## src/rtl/control_sequencer.sv

```systemverilog
// Microcoded control sequencer: decodes a 3-bit opcode into 1-3 EXEC micro-steps
// driving register control codes and ALU select. Optional SEQ_INSTR_COUNT_EN adds instr_count.
module control_sequencer #(
  parameter int CNT_W = 8
) (
  input  logic             clk,
  input  logic             rst,
  input  logic             start,
  input  logic [2:0]       opcode,
  output logic [2:0]       Tx,
  output logic [2:0]       Ty,
  output logic [2:0]       Tz,
  output logic [1:0]       ula_sel,
  output logic             busy,
`ifdef SEQ_INSTR_COUNT_EN
  output logic             done,
  output logic [CNT_W-1:0] instr_count
`else
  output logic             done
`endif
);

  localparam logic [2:0] HOLD   = 3'b000;
  localparam logic [2:0] LOAD   = 3'b001;
  localparam logic [2:0] SHIFTR = 3'b010;
  localparam logic [2:0] SHIFTL = 3'b011;
  localparam logic [2:0] RESET  = 3'b100;

  localparam logic [2:0] OP_CLR = 3'b000;
  localparam logic [2:0] OP_LDX = 3'b001;
  localparam logic [2:0] OP_ADD = 3'b010;
  localparam logic [2:0] OP_SUB = 3'b011;
  localparam logic [2:0] OP_AND = 3'b100;
  localparam logic [2:0] OP_SHR = 3'b101;
  localparam logic [2:0] OP_SHL = 3'b110;
  localparam logic [2:0] OP_MOV = 3'b111;

  typedef enum logic [2:0] {
    IDLE  = 3'd0,
    EXEC1 = 3'd1,
    EXEC2 = 3'd2,
    EXEC3 = 3'd3,
    DONE  = 3'd4
  } state_t;

  state_t     state_q, state_d;
  logic [2:0] op_q;
  logic [1:0] steps;

  always_ff @(posedge clk) begin
    if (rst) begin
      state_q <= IDLE;
      op_q    <= OP_CLR;
    end else begin
      state_q <= state_d;
      if (state_q == IDLE && start) op_q <= opcode;
    end
  end

  // Number of EXEC micro-steps for the latched opcode
  always_comb begin
    steps = 2'd1;
    if (op_q == OP_ADD || op_q == OP_SUB || op_q == OP_AND) steps = 2'd2;
    else if (op_q == OP_MOV)                                 steps = 2'd3;
  end

  always_comb begin
    state_d = IDLE;
    case (state_q)
      IDLE:    state_d = start ? EXEC1 : IDLE;
      EXEC1:   state_d = (steps == 2'd1) ? DONE : EXEC2;
      EXEC2:   state_d = (steps == 2'd2) ? DONE : EXEC3;
      EXEC3:   state_d = DONE;
      DONE:    state_d = IDLE;
      default: state_d = IDLE;
    endcase
  end

  // Moore decode: outputs depend only on state_q and op_q
  always_comb begin
    Tx      = HOLD;
    Ty      = HOLD;
    Tz      = HOLD;
    ula_sel = 2'b00;
    busy    = 1'b0;
    done    = 1'b0;
    case (state_q)
      EXEC1: begin
        busy = 1'b1;
        case (op_q)
          OP_CLR: begin Tx = RESET; Ty = RESET; Tz = RESET; end
          OP_LDX: Tx = LOAD;
          OP_ADD: begin ula_sel = 2'b00; Ty = LOAD; end
          OP_SUB: begin ula_sel = 2'b01; Ty = LOAD; end
          OP_AND: begin ula_sel = 2'b10; Ty = LOAD; end
          OP_SHR: Tz = SHIFTR;
          OP_SHL: Tz = SHIFTL;
          default: begin ula_sel = 2'b11; Ty = LOAD; end
        endcase
      end
      EXEC2: begin
        busy = 1'b1;
        if (steps != 2'd1) Tz = LOAD;
      end
      EXEC3: begin
        busy = 1'b1;
        if (op_q == OP_MOV) Tx = RESET;
      end
      DONE:    done = 1'b1;
      default: ;
    endcase
  end

`ifdef SEQ_INSTR_COUNT_EN
  always_ff @(posedge clk) begin
    if (rst)                                        instr_count <= '0;
    else if (state_q == DONE && instr_count != '1)  instr_count <= instr_count + 1'b1;
  end
`endif

endmodule

```

## config.mk

```make
export PLATFORM = asap7
export DESIGN_NAME = control_sequencer
export DESIGN_NICKNAME = d
export VERILOG_FILES = /design/src/rtl/control_sequencer.sv
export SDC_FILE = /design/constraint.sdc
export NUM_CORES = 1
export LEC_CHECK = 0
export BUFFER_PORTS_ARGS = -buffer_cell BUFx4_ASAP7_75t_R
export CAP_MARGIN = 20
export CORE_MARGIN = 1.5
export CORE_UTILIZATION = 30
export CORNER = TC
export CTS_BUF_LIST = BUFx8_ASAP7_75t_R
export DETAILED_ROUTE_END_ITERATION = 10
export GPL_TIMING_DRIVEN = 0
export PLACE_DENSITY = 0.52
export SLEW_MARGIN = 0
export SYNTH_ARGS = -nofsm -noshare
export SYNTH_HDL_FRONTEND = slang
export SYNTH_SLANG_ARGS = --single-unit
```

## constraint.sdc

```tcl
# times in ps, capacitances in fF
create_clock -name clk -period 210 [get_ports clk]
set_clock_uncertainty 10 [all_clocks]
set_input_delay 0 -clock clk [delete_from_list [all_inputs] [get_ports clk]]
set_output_delay 0 -clock clk [all_outputs]
set_load 1 [all_outputs]
```

## asap7_excerpts/config.mk

```make
# Some lines of asap7/config.mk
# A value set with ?= is a default, which the design's own settings replace.
export DONT_USE_CELLS          = *x1p*_ASAP7* *xp*_ASAP7*
export DONT_USE_CELLS          += SDF* ICG*
export IO_PLACER_H             ?= M4
export IO_PLACER_V             ?= M5
export PLACE_DENSITY ?= 0.60
export MIN_ROUTING_LAYER       ?= M2
export MIN_CLK_ROUTING_LAYER   ?= M4
export MAX_ROUTING_LAYER       ?= M7
```

## asap7_excerpts/tech.lef

```lef
# Some lines of asap7/lef/asap7_tech_1x_201209.lef
LAYER M1
  TYPE ROUTING ;
  DIRECTION VERTICAL ;
  PITCH 0.036 ;
  WIDTH 0.018 ;
END M1
LAYER M2
  TYPE ROUTING ;
  DIRECTION HORIZONTAL ;
  WIDTH 0.018 ;
  PITCH 0.045 0.036 ;
END M2
LAYER M3
  TYPE ROUTING ;
  DIRECTION VERTICAL ;
  PITCH 0.036 ;
  WIDTH 0.018 ;
END M3
LAYER M4
  TYPE ROUTING ;
  DIRECTION HORIZONTAL ;
  PITCH 0.048 ;
  WIDTH 0.024 ;
END M4
LAYER M5
  TYPE ROUTING ;
  DIRECTION VERTICAL ;
  PITCH 0.048 ;
  WIDTH 0.024 ;
END M5
LAYER M6
  TYPE ROUTING ;
  DIRECTION HORIZONTAL ;
  PITCH 0.064 ;
  WIDTH 0.032 ;
END M6
LAYER M7
  TYPE ROUTING ;
  DIRECTION VERTICAL ;
  PITCH 0.064 ;
  WIDTH 0.032 ;
  TYPE ROUTING ;
  DIRECTION VERTICAL ;
END M7
# Some lines of asap7/lef/asap7sc7p5t_28_R_1x_220121a.lef
SITE asap7sc7p5t
  CLASS CORE ;
  SIZE 0.054 BY 0.270 ;
END asap7sc7p5t
```

## asap7_excerpts/setRC.tcl

```tcl
# Some lines of asap7/setRC.tcl
# kohm/um and fF/um, for estimates until the routed wires are extracted.
set_layer_rc -layer M2 -resistance 4.62311E-02 -capacitance 1.84542E-01
set_layer_rc -layer M3 -resistance 3.63251E-02 -capacitance 1.53955E-01
set_layer_rc -layer M4 -resistance 2.03083E-02 -capacitance 1.89434E-01
set_layer_rc -layer M5 -resistance 1.93005E-02 -capacitance 1.71593E-01
set_layer_rc -layer M6 -resistance 1.18619E-02 -capacitance 1.76146E-01
set_layer_rc -layer M7 -resistance 1.25311E-02 -capacitance 1.47030E-01
set_wire_rc -signal -resistance 3.23151E-02 -capacitance 1.73323E-01
set_wire_rc -clock -resistance 5.13971E-02 -capacitance 1.44549E-01
```

## asap7_excerpts/cells.lib

```liberty
/* Excerpt of the cell library that the flow read, with its values unchanged. Cells: for some kinds
   of gate, the type with the most instances after synthesis (run 1). Some cells of the worst setup
   path after layout (run 1) are included. Some of that path's arcs have their delay table, in full.
   Further tables are examples, with their first few index points only. Units and nominal
   conditions, the same in each file, are given once. Other cells, attributes and tables are
   omitted. */
/* asap7/lib/NLDM/asap7sc7p5t_INVBUF_RVT_TT_nldm_220122.lib.gz */
library (asap7sc7p5t_INVBUF_RVT_TT_nldm_211120) {
  delay_model : table_lookup;
  capacitive_load_unit (1,ff);
  leakage_power_unit : "1pW";
  time_unit : "1ps";
  voltage_unit : "1V";
  nom_temperature : 25;
  nom_voltage : 0.7;
  operating_conditions (PVT_0P7V_25C) {
    process : 1;
    temperature : 25;
    voltage : 0.7;
  }
  lu_table_template (delay_template_7x7_x1) {
    variable_1 : input_net_transition;
    variable_2 : total_output_net_capacitance;
  }
  cell (BUFx6f_ASAP7_75t_R) {
    area : 0.1458;
    pin (Y) {
      direction : output;
      function : "A";
      timing () {
        related_pin : "A";
        timing_sense : positive_unate;
        timing_type : combinational;
        cell_fall (delay_template_7x7_x1) {
          index_1 ("5, 10, 20, 40, 80, 160, 320");
          index_2 ("2.88, 5.76, 11.52, 23.04, 46.08, 92.16, 184.32");
          values ( \
            "15.8558, 18.1043, 21.8641, 28.5753, 41.4033, 66.7055, 117.228", \
            "17.6858, 19.9362, 23.7036, 30.4251, 43.2495, 68.5685, 119.083", \
            "21.2604, 23.4789, 27.2467, 33.9522, 46.7578, 72.028, 122.543", \
            "27.2737, 29.6023, 33.501, 40.2615, 53.0502, 78.4474, 128.971", \
            "35.5785, 38.1133, 42.1747, 49.1103, 61.9839, 87.2891, 137.748", \
            "46.8189, 49.6562, 54.0969, 61.3466, 74.2953, 99.6163, 150.213", \
            "62.2754, 65.5446, 70.569, 78.3292, 91.6669, 116.761, 167" \
          );
        }
      }
    }
    pin (A) {
      direction : input;
      capacitance : 1.20287;
      rise_capacitance : 1.20169;
      fall_capacitance : 1.20287;
    }
  }
  cell (INVx1_ASAP7_75t_R) {
    area : 0.04374;
    leakage_power () {
      value : 51.1588;
    }
    pin (Y) {
      direction : output;
      function : "!A";
    }
    pin (A) {
      direction : input;
      capacitance : 0.619928;
      rise_capacitance : 0.619928;
      fall_capacitance : 0.619647;
    }
  }
}
/* asap7/lib/NLDM/asap7sc7p5t_SEQ_RVT_TT_nldm_220123.lib */
library (asap7sc7p5t_SEQ_RVT_TT_nldm_220123) {
  lu_table_template (delay_template_7x7) {
    variable_1 : input_net_transition;
    variable_2 : total_output_net_capacitance;
  }
  power_lut_template (passive_power_template_7x1) {
    variable_1 : input_transition_time;
  }
  cell (DFFHQNx1_ASAP7_75t_R) {
    area : 0.2916;
    leakage_power () {
      value : 229.737;
    }
    pin (QN) {
      direction : output;
      function : "IQN";
      timing () {
        related_pin : "CLK";
        timing_sense : non_unate;
        timing_type : rising_edge;
        cell_fall (delay_template_7x7) {
          index_1 ("5, 10, 20, 40, 80, 160, 320");
          index_2 ("0.72, 1.44, 2.88, 5.76, 11.52, 23.04, 46.08");
          values ( \
            "45.3965, 50.6291, 58.9449, 71.3712, 92.0028, 130.155, 205.035", \
            "47.1353, 52.3665, 60.6831, 73.1098, 93.7363, 131.906, 206.78", \
            "50.4067, 55.6394, 63.9543, 76.3841, 97.0178, 135.181, 210.049", \
            "56.0443, 61.2689, 69.5821, 82.014, 102.663, 140.816, 215.688", \
            "63.7522, 69.0054, 77.3232, 89.7627, 110.403, 148.556, 223.446", \
            "74.2208, 79.4393, 87.7537, 100.194, 120.85, 159.017, 233.905", \
            "88.24, 93.4425, 101.744, 114.199, 134.848, 173.039, 247.907" \
          );
        }
      }
    }
    pin (CLK) {
      direction : input;
      capacitance : 0.474736;
      rise_capacitance : 0.474467;
      fall_capacitance : 0.474736;
      internal_power () {
        when : "(!D * !QN)";
        fall_power (passive_power_template_7x1) {
          index_1 ("5, 10");
          values ( \
            "0.573837, 0.570405" \
          );
        }
      }
    }
    pin (D) {
      direction : input;
      capacitance : 0.558822;
      rise_capacitance : 0.558822;
      fall_capacitance : 0.555706;
    }
    ff (IQN,IQNN) {
      clocked_on : "CLK";
      next_state : "!D";
    }
  }
}
/* asap7/lib/NLDM/asap7sc7p5t_SIMPLE_RVT_TT_nldm_211120.lib.gz */
library (asap7sc7p5t_SIMPLE_RVT_TT_nldm_211120) {
  power_lut_template (power_template_7x7_x1) {
    variable_1 : input_transition_time;
    variable_2 : total_output_net_capacitance;
  }
  cell (AND3x1_ASAP7_75t_R) {
    area : 0.08748;
    leakage_power () {
      value : 100.76;
    }
    pin (Y) {
      direction : output;
      function : "(A * B * C)";
      internal_power () {
        related_pin : "C";
        rise_power (power_template_7x7_x1) {
          index_1 ("5, 10, 20");
          index_2 ("0.72, 1.44");
          values ( \
            "0.0961498, 0.100344", \
            "0.092988, 0.09699", \
            "0.0883267, 0.0919577" \
          );
        }
      }
    }
    pin (A) {
      direction : input;
      capacitance : 0.589755;
      rise_capacitance : 0.589102;
      fall_capacitance : 0.589755;
    }
    pin (B) {
      direction : input;
      capacitance : 0.553015;
      rise_capacitance : 0.553015;
      fall_capacitance : 0.541101;
    }
    pin (C) {
      direction : input;
      capacitance : 0.55229;
      rise_capacitance : 0.55229;
      fall_capacitance : 0.539277;
    }
  }
}
```

### After elaboration in Yosys (flattened, before gate mapping)

Index checks and enable logic that the tools add are counted.

| operators by class | value |
|---|---|
| equality and inequality tests | 14 |
| reductions and logical operators | 8 |
| muxes and demuxes | 18 |

Operator list:

| kind | number |
|---|---|
| 3-bit case mux with 2 select lines | 4 |
| 3-bit equality test, second input constant | 5 |
| 3-bit by 2-bit equality test with 1-bit output, second input constant | 4 |
| 3-bit two-way mux | 4 |
| 3-bit case mux with 4 select lines | 1 |
| 3-bit case mux with 3 select lines | 1 |
| 3-bit by 1-bit equality test with 1-bit output, second input constant | 2 |
| 3-bit logical NOT | 2 |
| 2-bit two-way mux | 3 |
| 2-bit case mux with 3 select lines | 1 |
| 3-bit OR reduction | 2 |
| 5-bit OR reduction | 1 |
| 1-bit two-way mux | 4 |
| 2-bit by 1-bit equality test with 1-bit output, second input constant | 1 |
| 2-bit equality test, second input constant | 1 |
| 1-bit logical OR | 2 |
| 2-bit by 1-bit != test with 1-bit output, second input constant | 1 |
| 1-bit logical AND | 1 |

| storage, ports and cells | value |
|---|---|
| output and inout bits | 13 |
| word-level logic and storage cells | 42 |
| input port bits | 6 |
| flip-flop bits (word level) | 6 |

### Longest topological paths before layout

Gate-level depths: netlist (run 1).

| logic depth | value |
|---|---|
| depth in word-level cells | 7 |
| depth in mapped cells | 6 |
| depth with buffers taken out | 4 |

### Worst setup path after synthesis (run 1)

Ideal clock, no wire load.

| timing path | value |
|---|---|
| path kind | reg2out |
| start point | register state_q[0] |
| end point | output port Tz[2] |
| buffers on the path | 1 |
| data arrival time | 199.7 ps |
| stages on the path, launching flop included | 5 |
| required time | 200.0 ps |
| setup slack | 0.3 ps |
| path through | DFFHQNx1 > INVx1 > AND3x1 > AND4x1 > BUFx2 |

| on the way | value |
|---|---|
| longest elaborated chain between the ends | 2 |
| elaborated cells between the ends (all ways) | 3 |
| classes of those cells | eq/ne: 2; mux: 1 |

RTL lines:

| what | RTL line | text |
|---|---|---|
| start, declared | 46 | `state_t state_q, state_d;` |
| start signal, assigned | 55 | `state_q <= state_d;` |
| 3-bit by 2-bit equality test with 1-bit output or 3-bit by 1-bit equality test with 1-bit output (tied branches) | 87 | `case (state_q)` |
| 3-bit case mux with 2 select lines (*) | 87 |  |
| end, declared | 12 | `output logic [2:0] Tz,` |

Mark *: on every way between the ends. The rest lies on a longest branch, timed or not.

### Final worst setup path (run 1)

| timing path | value |
|---|---|
| start point | register op_q[1] |
| end point | output port Tz[0] |

| on the way | value |
|---|---|
| longest elaborated chain between the ends | 7 |
| elaborated cells between the ends (all ways) | 15 |
| classes of those cells | eq/ne: 7; mux: 5; reduce/logical: 3 |

RTL lines:

| what | RTL line | text |
|---|---|---|
| start, declared | 47 | `logic [2:0] op_q;` |
| start signal, assigned | 56 | `if (state_q == IDLE && start) op_q <= opcode;` |
| 3-bit by 2-bit equality test with 1-bit output | 63 | `if (op_q == OP_ADD \|\| op_q == OP_SUB \|\| op_q == OP_AND) steps = 2'd2;` |
| 1-bit logical OR (2 in a row) | 63 |  |
| 2-bit two-way mux | 63 |  |
| 2-bit by 1-bit != test with 1-bit output | 103 | `if (steps != 2'd1) Tz = LOAD;` |
| 1-bit two-way mux | 103 |  |
| 3-bit case mux with 2 select lines (*) | 87 |  |

Marked as above.

### Cells and area after synthesis (run 1), for the excerpt's cell types

Cells by type:

| library cell | number | total area (um^2) |
|---|---|---|
| INVx1 | 9 | 0.394 |
| AND3x1 | 8 | 0.700 |
| DFFHQNx1 | 6 | 1.750 |
| BUFx6f | 4 | 0.583 |
| types not in the excerpt (18) | 47 | 4.753 |
| total | 74 | 8.179 |

### Worst setup path after layout (run 1), arc by arc

With extracted wires. A load is pins plus wire; the timer also models wire resistance, so a delay can differ from the table's value at that load.

| start of the path | value |
|---|---|
| path kind | reg2out |
| clock arrival at the launching flip-flop | 40.9 ps |

Arc by arc:

| library cell | pins | transitions | input wire delay (ps) | input transition (ps) | load (fF) | arc delay (ps) |
|---|---|---|---|---|---|---|
| DFFHQNx1 | CLK to QN | rise to fall | 0.0 | 9.4 | 1.26 | 50.8 |
| BUFx6f | A to Y | fall to fall | 0.1 | 23.3 | 4.90 | 23.4 |
| BUFx12f | A to Y | fall to fall | 1.1 | 11.6 | 6.55 | 18.7 |
| OR3x1 | B to Y | fall to fall | 0.9 | 9.8 | 1.20 | 30.9 |
| AND3x1 | B to Y | fall to fall | 0.1 | 15.3 | 0.99 | 19.1 |
| OA21x2 | A1 to Y | fall to fall | 0.1 | 10.1 | 1.25 | 24.7 |
| BUFx6f | A to Y | fall to fall | 0.1 | 10.6 | 1.15 | 16.5 |

| at the end point | value |
|---|---|
| data arrival time | 227.5 ps |
| required time | 200.0 ps |
| setup slack | -27.5 ps |

==> impl_metrics.toml, run 1 <==
[outcome]
outcome = "finished, violations left"
violations = "setup timing"

[layout]
final_nets = 117
syn_to_final_growth_pct = 66.85
drive_gt1_share_pct = 64.22
layout_commonest_cell = "BUFx6f"
layout_common_cells = "BUFx6f, BUFx3, BUFx4"
num_antenna_cells = 0

[power_and_ir_drop]
p_leak_nw = 16.95
vdd_drop_max_uv = 4190
power_density_nw_per_um2 = 13760
p_total_w = 0.0001877

[timing]
hold_viol_final = 0
setup_violations = 10
max_freq_ghz = 4.210
rsz0062_at_grt = "yes"
setup_ws_ps = -27.54
tns_ps = -162.4
post-route-min-period_ps = 237.5
tightest_slew_ps = 53.57
timing.slew.headroom_pct = 83.26
drv_slew = 0
fin_crit_sh_pct = 113.1

[floorplanning]
die-area_um2 = 67.58
die_h_um = 8.221
boundaryPins = 19
num_rows = 18
coreArea_um2 = 25.19
start_util_pct = 32.46
die_x_um = 8.221

[clocking]
clk_path_buf_depth = 2
cts-htree-levels = 1
worstSkewPairLatency_ps = 41
cts_buffers = 3
cts_tree = "built"
cts_sinks = 6
cts.clk_slew.worst_paths_ps = 9
clock-root-buffer = "BUFx8"

[detailed_routing]
ant_nets = 0
avgViaCountPerCell = 5.028
drc_errors = 0
drt_iter0_markers = 20
wl_per_cell_um = 1.248
drtPass1Iterations = 4
wl_um = 181
vias = 729

[grt]
gr-usage-all-layers_pct = 3.527
grt_overflow = 0
grtUsagem2_pct = 7.170
top_usage_layer = "M2"
grt_max_degree = 11
grt_pass1_vias = 697
gr-usage-m4_pct = 2.482
grtUsagem3_pct = 6.492
grt_first_pass_wirelength_um = 308

[hold_path]
hp-class = "in2reg"

[place]
globalplace.congestion = 0.4830
port_buffers = 16
post-dp-hpwl_um = 134.7

[worst_setup_path]
cp_max_fo = 8
crit_top_cell = "BUFx6f"
cpMaxStageDelayCell = "DFFHQNx1"
startpoint_type = "flop"
cpPeakStageDelay_ps = 51
crit_arrival_ps = 228
crit_type = "reg2out"
worst_setup_path_end_kind = "output pin"
cp.required_ps = 200
crit_chain = "BUFx6f -> BUFx12f -> OR3x1 -> AND3x1 -> OA21x2 -> BUFx6f"

[yosys]
avgSynthCellArea_um2 = 0.1105
synth-seq-area-share_pct = 21.39
netlist_instances = 74
ys_ff_latch = 6
ys_types = 22
syn-cell-area_um2 = 8.179
ys.warnings.count = 1

[run]
maxCapViolations = 0
report_power, final:
group	internal, W	switching (W)	total [W]
Combinational	0.0000489	0.0000347	0.0000836
Sequential	0.0000400	0.00000270	0.0000427
Clock	0.0000481	0.0000133	0.0000614
Total	0.000137	0.0000507	0.000188
final timing paths:
check	endpoint	start	depth (start not counted)	slack, ps
max reg2reg	state_q[1]	op_q[1]	8	-11
min	op_q[1]	rst	4	6
max	Tz[0]	op_q[1]	6	-28
min reg2reg	op_q[2]	op_q[2]	2	92
worst max-delay path: cells and delay by family, from the launching register on:
family | cells | cell delay, ps
buffers and inverters | 3 | 59
DFF | 1 | 51
and+or+nand+nor | 2 | 50
AOI/OAI and AO/OA | 1 | 25
cells by family after synthesis:
| family | count (synthesis) | share of synthesized area (%) |
|---|---|---|
| other | 1 | 0.5348 |
| and+or+nand+nor | 33 | 37.43 |
| DFF | 6 | 21.39 |
| AOI/OAI and AO/OA | 15 | 19.96 |
| buffers and inverters | 18 | 18.72 |
| xor gates and xnor gates | 1 | 1.961 |
sequential cells by signal, summed over array words and instances, names as in the netlist:
signal and count:
op_q 3, state_q 3
through the flow:
step	setup WS (ps)	std cells	hold slack [ps]	instance area [um2]	util, %
global placement	-35.26	127	34.37	10.91	43.29
floorplan	0.3051	75	7.595	8.223	-
detailed placement	-34.02	127	35.06	10.91	43.29
global route	-33.77	145	7.395	13.65	54.17
CTS	-28.04	143	6.087	13.11	52.03
finish	-27.54	145	5.533	13.65	54.17
cells in the mapped netlist:
cell	count	share of area, %
AND2x4	1	1.8
NAND2x1	4	4.3
DFFHQNx1	6	21
AO221x1	1	1.8
OA21x2	6	7.5
OAI21x1	1	1.4
OR4x1	1	1.2
AND4x1	5	6.2
AND4x2	1	1.4
INVx1	9	4.8
TIELOx1	1	0.53
BUFx12f	1	3.2
NOR2x1	6	6.4
OA211x2	5	7.1
XOR2x2	1	2.0
OR3x1	2	2.1
AO21x1	2	2.1
BUFx6f	4	7.1
OR2x2	1	1.1
AND2x2	4	4.3
AND3x1	8	8.6
BUFx2	4	3.6
metal layers:
layer | wire, um | up-vias | share of wire (%)
M4 | 17 | 11 | 9.4
M5 | 7 | 0 | 3.9
M2 | 73 | 357 | 40
M3 | 82 | 44 | 45
M1 | - | 317 | -
M6 | 0 | 0 | 0
M7 | 0 | - | 0
repair_timing:
| item | in CTS | in global routing |
|---|---|---|
| endpoints found under the setup margin | 10 | 14 |
| setup buffers | 11 | 2 |
| gates resized for setup | 22 | 9 |
| endpoints found under the hold margin | 1 | 0 |
| hold buffers | 2 | 0 |
| pin swaps | 8 | 5 |
final cells by class:
class,instances,area [um2]
Fill cell,135,11.55
Multi-Input combinational cell,49,5.205
Timing Repair Buffer,31,3.412
Sequential cell,6,1.764
Buffer,9,1.166
Tap cell,36,1.050
Clock buffer,3,0.5249
Inverter,9,0.4374
Tie cell,2,0.08748
Power figures use the tool's default switching activity.
==> run 2: changes to the inputs <==
Settings changed: CORE_UTILIZATION 30 to 40, PLACE_DENSITY 0.52 to 0.65.
==> run 2 against run 1 <==
The run still ends with setup timing unresolved. Global-route usage grew 0.65 points. Clock power is essentially flat. Die area decreased by 16%. Worst setup slack better by 4.7 ps. Worst hold slack worse by 0.21 ps. Critical path depth down 1. Non-clock buffer count is 4 higher. Critical path type unchanged. Wire length increased by 6.6%. Sequential power barely moved. Combinational power is 5.7% higher. Highest routed layer unchanged. Fmax up 2.0%.
==> impl_metrics.toml, run 2 (synthesized netlist as in run 1, its figures left out) <==
[power_and_ir_drop]
combPwrFrac_pct = 46.0
vdd_drop_max_uv = 6851
p_int_w = 0.0001405
switching_share_pct = 26.90
p_leak_nw = 17.89
p_clk_share_pct = 31.8
power.switching_w = 0.00005170
power_density_nw_per_um2 = 13740
power_frac_seq_pct = 22.2

[worst_setup_path]
cpMaxStageDelayCell = "DFFHQNx2"
cp-startpoint = "state_q[0]"
cp_max_fo = 5
cp.depth = 5
reg2reg_depth = 6
regToRegSetupSlack_ps = -1
crit_arrival_ps = 223
crit_chain = "INVx3 -> AND3x4 -> AND4x1 -> BUFx3 -> BUFx6f"
rr_startpoint = "state_q[0]"
cpPeakStageDelay_ps = 64
startpoint_type = "flop"
worst_setup_path_end_kind = "output pin"
critical-path-top-delay-family = "simple AND/OR/NAND/NOR gates"
cp_num_buf_inv = 3
crit_type = "reg2out"
reg2reg_to = "op_q[1]"
endpoint = "Tz[2]"
cp.required_ps = 200

[clocking]
cts.clk_slew.worst_paths_ps = 9
worstSkewPairLatency_ps = 41
cts_tree = "built"
clock-root-buffer = "BUFx8"
cts_buffers = 3
clk_path_buf_depth = 2
cts_sinks = 6
cts-htree-levels = 1

[timing]
setup_violations = 10
rsz0062_at_grt = "yes"
max_freq_ghz = 4.295
fin_crit_sh_pct = 110.9
timing.slew.headroom_pct = 84.97
post-route-min-period_ps = 232.8
tightest_slew_ps = 48.08
drv_slew = 0
hold_viol_final = 0
setup_ws_ps = -22.82

[detailed_routing]
drc_errors = 0
drt_iter0_markers = 43
avgViaCountPerCell = 5.269
wl_um = 193
wl_per_cell_um = 1.331
vias = 764
drtPass1Iterations = 4
ant_nets = 0

[layout]
num_antenna_cells = 0
final_area_um2 = 13.98
syn_to_final_growth_pct = 70.95
final_core_util_pct = 72.21
drive_gt1_share_pct = 65.49
final_nets = 121
layout_common_cells = "BUFx6f, BUFx3, AND3x1, BUFx4"
num-fill-cells = 95
reg.largest.list = "op_q (3), state_q (3)"

[grt]
gr-usage-all-layers_pct = 4.172
grt_first_pass_wirelength_um = 308
top_usage_layer = "M3"
grtUsagem3_pct = 8.542
grt_overflow = 0
grt_max_degree = 11
gr-usage-m4_pct = 2.513
grtUsagem2_pct = 8.038
grt_pass1_vias = 716

[floorplanning]
coreArea_um2 = 19.36
start_util_pct = 42.24
num_rows = 16
die_x_um = 7.521
die_h_um = 7.521
boundaryPins = 19
die-area_um2 = 56.57

[outcome]
outcome = "finished, violations left"
violations = "setup timing"

[hold_path]
holdCritStartpoint = "rst"
hp-class = "in2reg"

[run]
maxCapViolations = 0

[place]
placedInstanceArea_um2 = 10.79
globalplace.congestion = 0.4751
port_buffers = 16
place_ws_ps = -33.30
post-dp-hpwl_um = 131
==> run 2: changes by cell type in the layout (fill, tap and decap cells not counted), sizes merged <==
cell  before  now
BUF       43   47
==> run 2: worst min-delay path, stage by stage <==
cell and delay, ps:
BUFx2 13, BUFx4 21, INVx1 12, AND2x4 21
==> run 2: how the worst min path moves through the flow <==
stage / endpoint / slack (ps) / depth (start not counted)
6_report: op_q[1] / 5 / 4
5_1_grt: op_q[1] / 7 / 4
3_3_place_gp: op_q[1] / 34 / 3
3_5_place_dp: op_q[1] / 34 / 3
2_1_floorplan: op_q[1] / 8 / 2
4_1_cts: op_q[1] / 5 / 4
==> run 2: layer usage <==
metal | vias up | routed length [um]
M2 | 379 | 72
M5 | 0 | 5
M4 | 12 | 19
M6 | 0 | 0
M7 | - | 0
M3 | 48 | 94
M1 | 325 | -
==> run 2: layout make-up <==
class	instances	area, um2	share of cell area, %
timing repair buffer	35	3.776	27.01
inverter	9	0.4666	3.337
clock buffer	3	0.5249	3.754
sequential	6	1.764	12.62
tie	2	0.08748	0.6257
tap	32	0.9331	6.674
buffer	9	1.225	8.759
multi-input combinational	49	5.205	37.23
==> run 2: power groups by stage <==
stage               registers [W]   logic, W  clock network, W
finish                  0.0000427  0.0000884         0.0000611
global route            0.0000428  0.0000921         0.0000643
CTS                     0.0000426  0.0000751         0.0000612
detailed placement      0.0000442  0.0000621                 0
global placement        0.0000443  0.0000619                 0
floorplan               0.0000437  0.0000483                 0
==> run 2: what timing repair did <==
item | CTS | global route
setup buffers | 10 | 8
gates resized for setup | 19 | 17
endpoints found under the hold margin | 1 | 0
pin swaps | 8 | 7
hold buffers | 2 | 0
endpoints found under the setup margin | 10 | 12
cloned | 0 | 0
==> run 2: metrics by stage <==
stage / TNS [ps] / cells / power [W] / hold WS [ps]
after floorplan: 0 / 75 / 0.00009200 / 7.595
after global placement: -79.94 / 123 / 0.0001062 / 34.04
after detailed placement: -86.48 / 123 / 0.0001063 / 33.83
after CTS: -100.1 / 138 / 0.0001789 / 5.315
after global routing: -176.4 / 145 / 0.0001992 / 6.872
final: -108.6 / 145 / 0.0001922 / 5.325
==> run 3: changes to the inputs <==
Settings changed: CORE_MARGIN 1.5 to 1, SKIP_CTS_REPAIR_TIMING set to 1.
==> run 3 against run 2 <==
The flow still finishes with violations (setup timing). First-iteration DRC count is 72% lower. Clock-buffer cell count stayed put. Design area shrank 9.9%. Cell count fell by 6.2%. Critical endpoint unchanged.
==> impl_metrics.toml, run 3 (synthesized netlist as in run 1, its figures left out) <==
[floorplanning]
num_rows = 16
die_h_um = 6.521
die-area_um2 = 42.52
coreArea_um2 = 19.36
start_util_pct = 42.24
boundaryPins = 19
die_x_um = 6.521

[detailed_routing]
avgViaCountPerCell = 5.294
wl_per_cell_um = 1.228
vias = 720
wl_um = 167
ant_nets = 0
drc_errors = 0
drt_iter0_markers = 12
drtPass1Iterations = 2

[power_and_ir_drop]
vdd_drop_max_uv = 4836
p_leak_nw = 15.02
power_density_nw_per_um2 = 14240

[worst_setup_path]
worst_setup_path_end_kind = "output pin"
rr_startpoint = "op_q[1]"
crit_arrival_ps = 232
cp_num_buf_inv = 3
cp.depth = 5
cp.required_ps = 200
regToRegSetupSlack_ps = 7
reg2reg_depth = 6
cpPeakStageDelay_ps = 69
cp_max_fo = 6
crit_type = "reg2out"
crit_chain = "INVx3 -> AND3x4 -> AND4x1 -> BUFx3 -> BUFx6f"
cpMaxStageDelayCell = "DFFHQNx2"
startpoint_type = "flop"
critical-path-top-delay-family = "flip-flops"
reg2reg_to = "state_q[0]"

[timing]
hold_viol_final = 0
rsz0062_at_grt = "yes"
whs_ps = 5.219
fin_crit_sh_pct = 115.1
setup_violations = 9
tns_ps = -194.2
setup_ws_ps = -31.61
timing.slew.headroom_pct = 86.32
tightest_slew_ps = 43.78
post-route-min-period_ps = 241.6
drv_slew = 0
max_freq_ghz = 4.139

[run]
maxCapViolations = 0

[layout]
stdcell_count = 136
final_area_um2 = 12.60
reg.largest.list = "op_q (3), state_q (3)"
syn_to_final_growth_pct = 54.02
num_antenna_cells = 0
layout_commonest_cell = "BUFx4"
final_core_util_pct = 65.06
layout_common_cells = "BUFx4, BUFx3, INVx1, BUFx6f, AND3x1"
drive_gt1_share_pct = 60.58
final_nets = 112

[clocking]
clk_path_buf_depth = 2
cts_tree = "built"
cts-htree-levels = 1
cts_sinks = 6
cts_buffers = 3
clock-root-buffer = "BUFx8"
cts.clk_slew.worst_paths_ps = 9
worstSkewPairLatency_ps = 41

[outcome]
outcome = "finished, violations left"
violations = "setup timing"

[grt]
grt_max_degree = 11
gr-usage-all-layers_pct = 4.976
grt_overflow = 0
grt_pass1_vias = 631
grt_first_pass_wirelength_um = 263

[hold_path]
holdCritStartpoint = "rst"
whs_endpoint = "op_q[1]"
whs_path_depth = 4
hp-class = "in2reg"

[place]
port_buffers = 16
placedCellCount = 123
globalplace.congestion = 0.4709
post-dp-hpwl_um = 123.8
placedInstanceArea_um2 = 10.79
## run 3: cell count changes in the layout (fill, tap and decap cells not counted), moves of 2 or more
cell,change
BUFx4,+4
NOR2x2,-2
BUFx3,-3
NOR2x1,+2
BUFx6f,-6
BUFx4f,-4
## run 3: worst max path at each step
stage	startpoint	to	slack (ps)
detailed placement	state_q[0]	Tz[2]	-32
global placement	state_q[0]	Tz[2]	-32
floorplan	state_q[0]	Tz[2]	0.3
finish	state_q[0]	Tz[2]	-32
global route	op_q[1]	Tz[0]	-36
CTS	state_q[0]	Tz[2]	-77
## run 3: where the power goes
part	switching [W]	total (W)	internal [W]
Sequential	0.00000351	0.0000437	0.0000402
Combinational	0.0000309	0.0000739	0.0000430
Clock	0.0000137	0.0000618	0.0000481
Total	0.0000481	0.000179	0.000131
## run 3: layout make-up
cell class / instances / area, um2
tie: 2 / 0.08748
buffer: 9 / 1.166
timing repair buffer: 26 / 2.639
fill: 115 / 6.765
inverter: 9 / 0.4374
multi-input combinational: 49 / 5.030
clock buffer: 3 / 0.5249
sequential: 6 / 1.779
tap: 32 / 0.9331
## run 3: worst min-delay path, delay by kind of cell
kind / cells / cell delay (ps)
AND/OR/NAND/NOR: 1 / 21
buffers and inverters: 3 / 47
## run 3: routing by layer
layer  global-route usage (%)  vias up  share of wire, %  routed length, um
M4                      3.800       11                11                 18
M2                      10.32      363                37                 61
M6                          0        0                 0                  0
M5                      1.127        0               1.8                  3
M7                          0        -                 0                  0
M1                          -      307                 -                  -
M3                      9.195       39                50                 83
## run 3: metrics by stage
| stage | setup WS, ps | total power (W) |
|---|---|---|
| after floorplan | 0.3051 | 0.00009200 |
| after global placement | -32.03 | 0.0001060 |
| after detailed placement | -32.48 | 0.0001062 |
| after CTS | -77.33 | 0.0001674 |
| after global routing | -35.79 | 0.0001848 |
| final | -31.61 | 0.0001793 |
